<file path="config.mk">
export PLATFORM = asap7
export DESIGN_NAME = direct_param_loader
export DESIGN_NICKNAME = d
export VERILOG_FILES = /design/src/rtl/direct_param_loader.sv
export SDC_FILE = /design/constraint.sdc
export NUM_CORES = 1
export LEC_CHECK = 0
export BUFFER_PORTS_ARGS = -buffer_cell BUFx3_ASAP7_75t_R
export CAP_MARGIN = 0
export CELL_PAD_IN_SITES_DETAIL_PLACEMENT = 1
export CELL_PAD_IN_SITES_GLOBAL_PLACEMENT = 1
export CORE_ASPECT_RATIO = 0.6
export CORE_MARGIN = 1
export CORE_UTILIZATION = 50
export CORNER = TC
export DETAILED_ROUTE_END_ITERATION = 8
export PLACE_DENSITY = 0.82
export SLEW_MARGIN = 20
export SYNTH_ARGS = -nofsm -noshare
export SYNTH_HDL_FRONTEND = slang
export SYNTH_SLANG_ARGS = --single-unit
export TNS_END_PERCENT = 5
</file>
<file path="constraint.sdc">
# times in ps, capacitances in fF
create_clock -name clk -period 520 [get_ports clk]
set_clock_uncertainty 10 [all_clocks]
set_input_delay 130 -clock clk [delete_from_list [all_inputs] [get_ports clk]]
set_output_delay 130 -clock clk [all_outputs]
set_load 5 [all_outputs]
</file>
<file path="src/rtl/direct_param_loader.sv">
// direct_param_loader: parses framed UART bytes into shadow registers and commits them to the direct-word path
module direct_param_loader #(
    parameter logic [31:0] TIMEOUT_CYCLES = 32'd1200000,
    parameter logic [7:0]  HEADER         = 8'hA5
) (
    input  logic        clk,
    input  logic        rstn,
    input  logic [7:0]  rx_data,
    input  logic        rx_valid,
    output logic        param_wen,
    output logic [31:0] direct_fword,
    output logic [31:0] direct_pword,
    output logic [31:0] direct_amp,
    output logic [2:0]  direct_en,
    output logic        frame_ok,
    output logic        frame_err,
    output logic [7:0]  err_count
);
    typedef enum logic [2:0] {IDLE, ADDR, DATA, CHK, EXEC} state_t;
    state_t      state;
    logic [7:0]  addr, csum;
    logic [31:0] data, gap, shadow_f, shadow_p, shadow_a;
    logic [2:0]  shadow_en;
    logic [1:0]  cnt;
    logic        known, good;
    always_comb begin
        known = addr == 8'h01 || addr == 8'h02 || addr == 8'h03 || addr == 8'h04 || addr == 8'h10;
        good  = rx_data == csum && known;
    end
    // The frame is executed on the CHK-byte edge so results are visible during the EXEC cycle.
    always_ff @(posedge clk) begin
        if (!rstn) begin
            state        <= IDLE;
            addr         <= '0;
            csum         <= '0;
            data         <= '0;
            gap          <= '0;
            cnt          <= '0;
            shadow_f     <= '0;
            shadow_p     <= '0;
            shadow_a     <= '0;
            shadow_en    <= '0;
            param_wen    <= 1'b0;
            direct_fword <= '0;
            direct_pword <= '0;
            direct_amp   <= '0;
            direct_en    <= '0;
            frame_ok     <= 1'b0;
            frame_err    <= 1'b0;
            err_count    <= '0;
        end else begin
            param_wen <= 1'b0;
            frame_ok  <= 1'b0;
            frame_err <= 1'b0;
            case (state)
                IDLE: if (rx_valid && rx_data == HEADER) begin
                    state <= ADDR;
                    gap   <= '0;
                end
                EXEC: state <= IDLE;
                default: if (rx_valid) begin
                    gap <= '0;
                    if (state == ADDR) begin
                        addr  <= rx_data;
                        csum  <= rx_data;
                        cnt   <= '0;
                        state <= DATA;
                    end else if (state == DATA) begin
                        data  <= {data[23:0], rx_data};
                        csum  <= csum ^ rx_data;
                        cnt   <= cnt + 2'd1;
                        state <= cnt == 2'd3 ? CHK : DATA;
                    end else begin
                        state     <= EXEC;
                        frame_ok  <= good;
                        frame_err <= !good;
                        if (!good)
                            err_count <= err_count + {7'd0, err_count != 8'hFF};
                        else if (addr == 8'h01)
                            shadow_f <= data;
                        else if (addr == 8'h02)
                            shadow_p <= data;
                        else if (addr == 8'h03)
                            shadow_a <= data;
                        else if (addr == 8'h04)
                            shadow_en <= data[2:0];
                        else begin
                            direct_fword <= shadow_f;
                            direct_pword <= shadow_p;
                            direct_amp   <= shadow_a;
                            direct_en    <= shadow_en;
                            param_wen    <= 1'b1;
                        end
                    end
                end else if (gap == TIMEOUT_CYCLES - 32'd1) begin
                    gap       <= '0;
                    state     <= IDLE;
                    frame_err <= 1'b1;
                    err_count <= err_count + {7'd0, err_count != 8'hFF};
                end else begin
                    gap <= gap + 32'd1;
                end
            endcase
        end
    end
endmodule

</file>
==> results of run 1 <==
[path summary, 6_finish.rpt]
check | from | slack [ps] | endpoint
worst min-delay path | gap[31] | 51 | gap[31]
worst max register to register | addr[0] | 56 | direct_fword[8]
worst max-delay path | addr[0] | 56 | direct_fword[8]
worst min register to register | gap[31] | 51 | gap[31]
[worst reg2reg max path, stage by stage (launching register included)]
cell and delay (ps):
DFFHQNx1 73, AND4x1 38, AND3x1 50, OR3x1 31, AND4x2 49, NAND2x2 12
BUFx10 27, BUFx24 44, AO21x2 124
[cells by family (layout without fill, tap and decap cells)]
logic type                 after synthesis  count (layout)  share of synthesized area [%]
and+or+nand+nor                        512             512                          24.96
buffers and inverters                  377             434                          10.83
AOI/OAI and AO/OA                      310             310                          18.16
DFF                                    294             294                          44.66
xor gates and xnor gates                15              15                          1.253
adders and majority gates                2               2                         0.1367
[power by group through the flow]
stage          sequential (mW)  clock, mW  combinational, mW
5_1_grt                  0.691      0.507              0.116
3_3_place_gp             0.717          0              0.103
4_1_cts                  0.694      0.488              0.105
2_1_floorplan            0.715          0             0.0961
3_5_place_dp             0.717          0              0.105
6_report                 0.692      0.484              0.111
[state kept, by name (all words and copies together) (netlist names), 32 cells and up]
signal        count
shadow_p         32
data             32
gap              32
shadow_f         32
direct_amp       32
direct_fword     32
shadow_a         32
direct_pword     32
[layer usage]
layer | track usage, % | up-vias | share of wire, %
M4 | 2.916 | 109 | 9.2
M5 | 1.395 | 0 | 2.1
M1 | - | 5119 | -
M6 | 0 | 0 | 0
M7 | 0 | - | 0
M3 | 17.26 | 638 | 42
M2 | 28.07 | 7189 | 46
[cell usage in the layout, fill, tap and decap left out, drive strengths merged]
master	Yosys	final
OA211	155	155
AND4	118	118
OR3	26	26
OA31	3	3
OR2	5	5
AND3	27	27
NOR2	19	19
XNOR2	2	2
AOI211	1	1
AO21	109	109
AND2	114	114
OR5	7	7
AO32	2	2
AO211	1	1
BUF	117	170
MAJ	2	2
CKINVDC	0	1
NAND2	159	159
INV	260	263
AND5	7	7
NOR3	6	6
AOI21	5	5
DFFHQN	294	294
OA21	17	17
XOR2	13	13
OR4	24	24
AO31	3	3
OAI21	14	14
[through the flow]
step / total power, mW / cell area (um2) / util (%) / setup slack (ps) / std cells
2_1_floorplan: 0.8115 / 192.0 / - / 116.6 / 1510
3_3_place_gp: 0.8206 / 199.7 / 53.33 / 57.04 / 1673
3_5_place_dp: 0.8220 / 199.7 / 53.33 / 54.12 / 1673
4_1_cts: 1.286 / 206.5 / 55.14 / 103.9 / 1701
5_1_grt: 1.314 / 208.1 / 55.57 / 64.17 / 1705
6_report: 1.287 / 208.1 / 55.57 / 56.38 / 1705
[area by class of cell]
type / count / area [um2] / share of cell area [%]
clock buffer: 24 / 6.094 / 2.928
clock inverter: 4 / 0.6707 / 0.3223
timing repair buffer: 146 / 14.78 / 7.104
inverter: 260 / 11.37 / 5.464
sequential: 294 / 85.73 / 41.19
multi-input combinational: 839 / 85.44 / 41.05
tap: 138 / 4.024 / 1.934
==> impl_metrics.tcl, run 1 <==
set metrics [dict create \
    outcome "finished clean" \
    cts_resized 0 \
    timing.hold.ws_ps 50.65 \
    rsz0062_at_grt "false" \
    port_buffers 120 \
    grt_max_degree 190 \
    fmax_mhz 2157 \
    cts.sinks 294 \
    syn-num-nets 1521 \
    wl_per_cell_um 2.368 \
    syn_to_final_growth_pct 8.416 \
    p_per_area_nw_per_um2 6184 \
    vdd_drop_max_mv 2.709 \
    row_count 55 \
    hold_viol 0 \
    max_cap_violations 0 \
    min_path_type "flip-flop to flip-flop" \
    yosysSeqAreaShare_pct 44.66 \
    crit_fanout 78 \
    yosysMostFrequentCell "DFFHQNx1" \
    crit_chain "AND4x1, AND3x1, OR3x1, AND4x2, NAND2x2, BUFx10, BUFx24, AO21x2" \
    wl_m2_um 1869 \
    ys.flop_type "DFFHQNx1" \
    r2r_cells 8 \
    fin_crit_sh_pct 89.16 \
    setup_tns_ps 0 \
    synthTopCellsByCount "DFFHQNx1, INVx1, NAND2x1, OA211x2, AND4x1" \
    swShare_pct 24.62 \
    wl_m4_um 371 \
    leakage_nw 226.4 \
    grt_pass1_wl_um 6264 \
    path_depth 8 \
    gp_congestion 0.5587 \
    maxSlewHeadroom_pct 5.867 \
    path_buf_inv 2 \
    cts_buffers 16 \
    post-cts-setup-buffers 0 \
    boundaryPins 121 \
    cp-start-kind "flip-flop" \
    synthArstFlopShare_pct 0 \
    clk_pin_slew_ps 17 \
    ys_types 35 \
    synth_top_cell_by_area "DFFHQNx1" \
    gr-total-overflow 0 \
    layout_min_cycle_time_ps 463.6 \
    seqPwrFrac_pct 53.8 \
    synth_top_cell_area_share_pct 44.66 \
    insertedDiodeCount 0 \
    synth_area_leaders "DFFHQNx1, OA211x2, NAND2x1" \
    grt_pass1_vias 11930 \
    p_clk_share_pct 37.6 \
    dieArea_um2 468.8 \
    dr.pass1.iters 4 \
    cts_tree "done" \
    coreArea_um2 374.5 \
    cts_buffer_depth 3 \
    holdPathStages 1 \
    drc_errors 0 \
    root_buffer "BUFx8" \
    die_y_um 17.18 \
    critPathCaptureType "flip-flop" \
    slew_viol_final 0 \
    drt_iter0_drc 482 \
    finalSetupViolations 0 \
    yosysWarnings 1 \
    internal_power_uw 969.9 \
    drive_above_1_share_pct 37.08 \
    start_util_pct 51.26 \
    hold_buffers 0 \
    worst_ep_arrival_time_ps 531 \
    via_per_inst 7.657 \
    fin_nets 1568 \
    cp_top_family "simple AND/OR/NAND/NOR gates" \
    syn_area_um2 192.0 \
    combinationalPowerShare_pct 8.6 \
    synth_cells 1510 \
    htree_levels 1 \
    wirelength_um 4038 \
    cp_slowest_cell "DFFHQNx1" \
    nFillCells 2568 \
    syn_avg_cell_area_um2 0.1271 \
    power.switching_uw 316.8 \
    cp_slowest_stage_delay_ps 73 \
    clkLatencyLatePin_ps 88 \
    grtUsageTotal_pct 10.06 \
    synth-seq-cells 294 \
    vias 13060 \
    fp.dieW_um 27.30 \
    tightest_slew_ps 301.2 \
    critical_path_class "flip-flop to flip-flop" \
    postRouteAntennaNets 0 \
    hpwl_um 2725 \
    wl_m3_um 1712 \
    required_ps 587 \
]
Power figures use the tool's default switching activity.
==> run 2, diff against run 1 <==
- CORE_ASPECT_RATIO: 0.6 -> default
==> run 2 against run 1 <==
  * Clock power up 7.9%
  * Final cell count up 2.3%
  * Utilization down 0.56 points
  * Sequential power about the same
  * Global-route usage up 0.094 points
  * Sequential cell count unchanged
  * Worst hold slack worse by 4.2 ps
  * Wire length down 2.5%
  * Critical path depth down 1
  * Register-to-register slack better by 45 ps
  * Largest cell class unchanged
  * Largest power group unchanged
==> impl_metrics.tcl, run 2 (same netlist as run 1, synthesis figures left out) <==
set metrics [dict create \
    htree_levels 2 \
    drc_errors 0 \
    pre_cts_slack_ps 59.90 \
    critPathCaptureType "flip-flop" \
    nFillCells 2627 \
    cp-start-kind "flip-flop" \
    finalSetupViolations 0 \
    swShare_pct 23.94 \
    wl_per_cell_um 2.257 \
    leakage_nw 224.9 \
    drive_above_1_share_pct 38.38 \
    die_y_um 21.59 \
    grtUsageTotal_pct 10.16 \
    final_util_pct 55.01 \
    fin_nets 1589 \
    fin_crit_sh_pct 80.41 \
    cts_buffer_depth 3 \
    cts.sinks 294 \
    rsz0062_at_grt "false" \
    p_per_area_nw_per_um2 6326 \
    crit_chain "AND4x1, AND3x1, OR3x1, AND4x2, NAND2x2, BUFx6f, AO21x2" \
    grt_pass1_vias 12380 \
    power.switching_uw 316.6 \
    fmax_mhz 2392 \
    use_m4_pct 1.939 \
    dieArea_um2 466.3 \
    vias 12930 \
    combinationalPowerShare_pct 7.9 \
    cp_top_family "simple AND/OR/NAND/NOR gates" \
    layout_min_cycle_time_ps 418.1 \
    cts_buffers 36 \
    grt_max_degree 108 \
    start_util_pct 50.51 \
    hold_viol 0 \
    post-cts-setup-buffers 0 \
    cp_slowest_cell "AND4x2" \
    wirelength_um 3936 \
    boundaryPins 121 \
    port_buffers 120 \
    required_ps 599 \
    clkLatencyLatePin_ps 97 \
    insertedDiodeCount 0 \
    regArea_um2 85.73 \
    min_path_type "flip-flop to flip-flop" \
    slew_viol_final 0 \
    use_m2_pct 24.59 \
    critical_path_class "flip-flop to flip-flop" \
    gp_congestion 0.5482 \
    hpwl_um 2599 \
    setup_tns_ps 0 \
    worst_ep_arrival_time_ps 497 \
    dr.pass1.iters 4 \
    vdd_drop_max_mv 1.694 \
    clk_pin_slew_ps 16 \
    use_m3_pct 20.83 \
    gr-total-overflow 0 \
    p_clk_share_pct 39.5 \
    multi_input_area_um2 85.44 \
    row_count 72 \
    syn_to_final_growth_pct 8.902 \
    grt_pass1_wl_um 6219 \
    cts_resized 0 \
    outcome "finished clean" \
    postRouteAntennaNets 0 \
    maxSlewHeadroom_pct 23.86 \
    internal_power_mw 1.006 \
    cts_tree "done" \
    seqPwrFrac_pct 52.6 \
    path_buf_inv 1 \
    final_cell_mix "DFFHQNx1, INVx1, NAND2x1" \
    hold_buffers 0 \
    crit_fanout 68 \
    root_buffer "BUFx4" \
    via_per_inst 7.416 \
    cp_slowest_stage_delay_ps 73 \
    setup_slack_ps 101.9 \
    layout.cells.most_common "DFFHQNx1" \
    drt_iter0_drc 418 \
    coreArea_um2 380.0 \
    max_cap_violations 0 \
    tightest_slew_ps 243.6 \
    top_usage_layer "M2" \
    p_total_mw 1.322 \
    fp.dieW_um 21.59 \
]
-- run 2: cell types whose count changed in the layout (fill, tap and decap cells not counted), moves of 4 or more --
cell     before  now
BUFx4f        1    9
BUFx10        5    1
BUFx16f      15    2
BUFx2         2   11
BUFx8         4   33
BUFx4         0    5
-- run 2: power groups by stage --
stage | logic (mW) | clock network, mW | registers (mW)
detailed placement | 0.103 | 0 | 0.717
finish | 0.105 | 0.522 | 0.695
global route | 0.110 | 0.548 | 0.695
floorplan | 0.0961 | 0 | 0.715
global placement | 0.102 | 0 | 0.717
CTS | 0.103 | 0.526 | 0.696
-- run 2: worst paths after layout --
kind	from	to	slack (ps)	depth (start not counted)
min	gap[31]	gap[31]	46	1
min reg2reg	gap[31]	gap[31]	46	1
max	addr[0]	direct_fword[25]	102	7
max reg2reg	addr[0]	direct_fword[25]	102	7
-- run 2: area by class of cell --
| type | count | area share (%) |
|---|---|---|
| clock buffers | 58 | 3.906 |
| clock inverters | 2 | 0.06974 |
| inverters | 260 | 5.440 |
| multi-input cells | 839 | 40.87 |
| flip-flops and latches | 294 | 41.01 |
| well taps | 144 | 2.009 |
| repair buffers | 147 | 6.695 |
-- run 2: through the flow --
step	area [um2]	cells	hold WS, ps
4_1_cts	208.4	1742	46.88
3_5_place_dp	200.1	1682	46.64
2_1_floorplan	192.0	1510	44.18
5_1_grt	209.0	1744	48.88
6_report	209.0	1744	46.45
3_3_place_gp	200.1	1682	45.81
-- run 2: routing by layer --
| metal | vias to the layer above | routed length (um) |
|---|---|---|
| M3 | 527 | 1929 |
| M5 | 0 | 99 |
| M4 | 119 | 269 |
| M7 | - | 0 |
| M6 | 0 | 0 |
| M2 | 7114 | 1638 |
| M1 | 5173 | - |
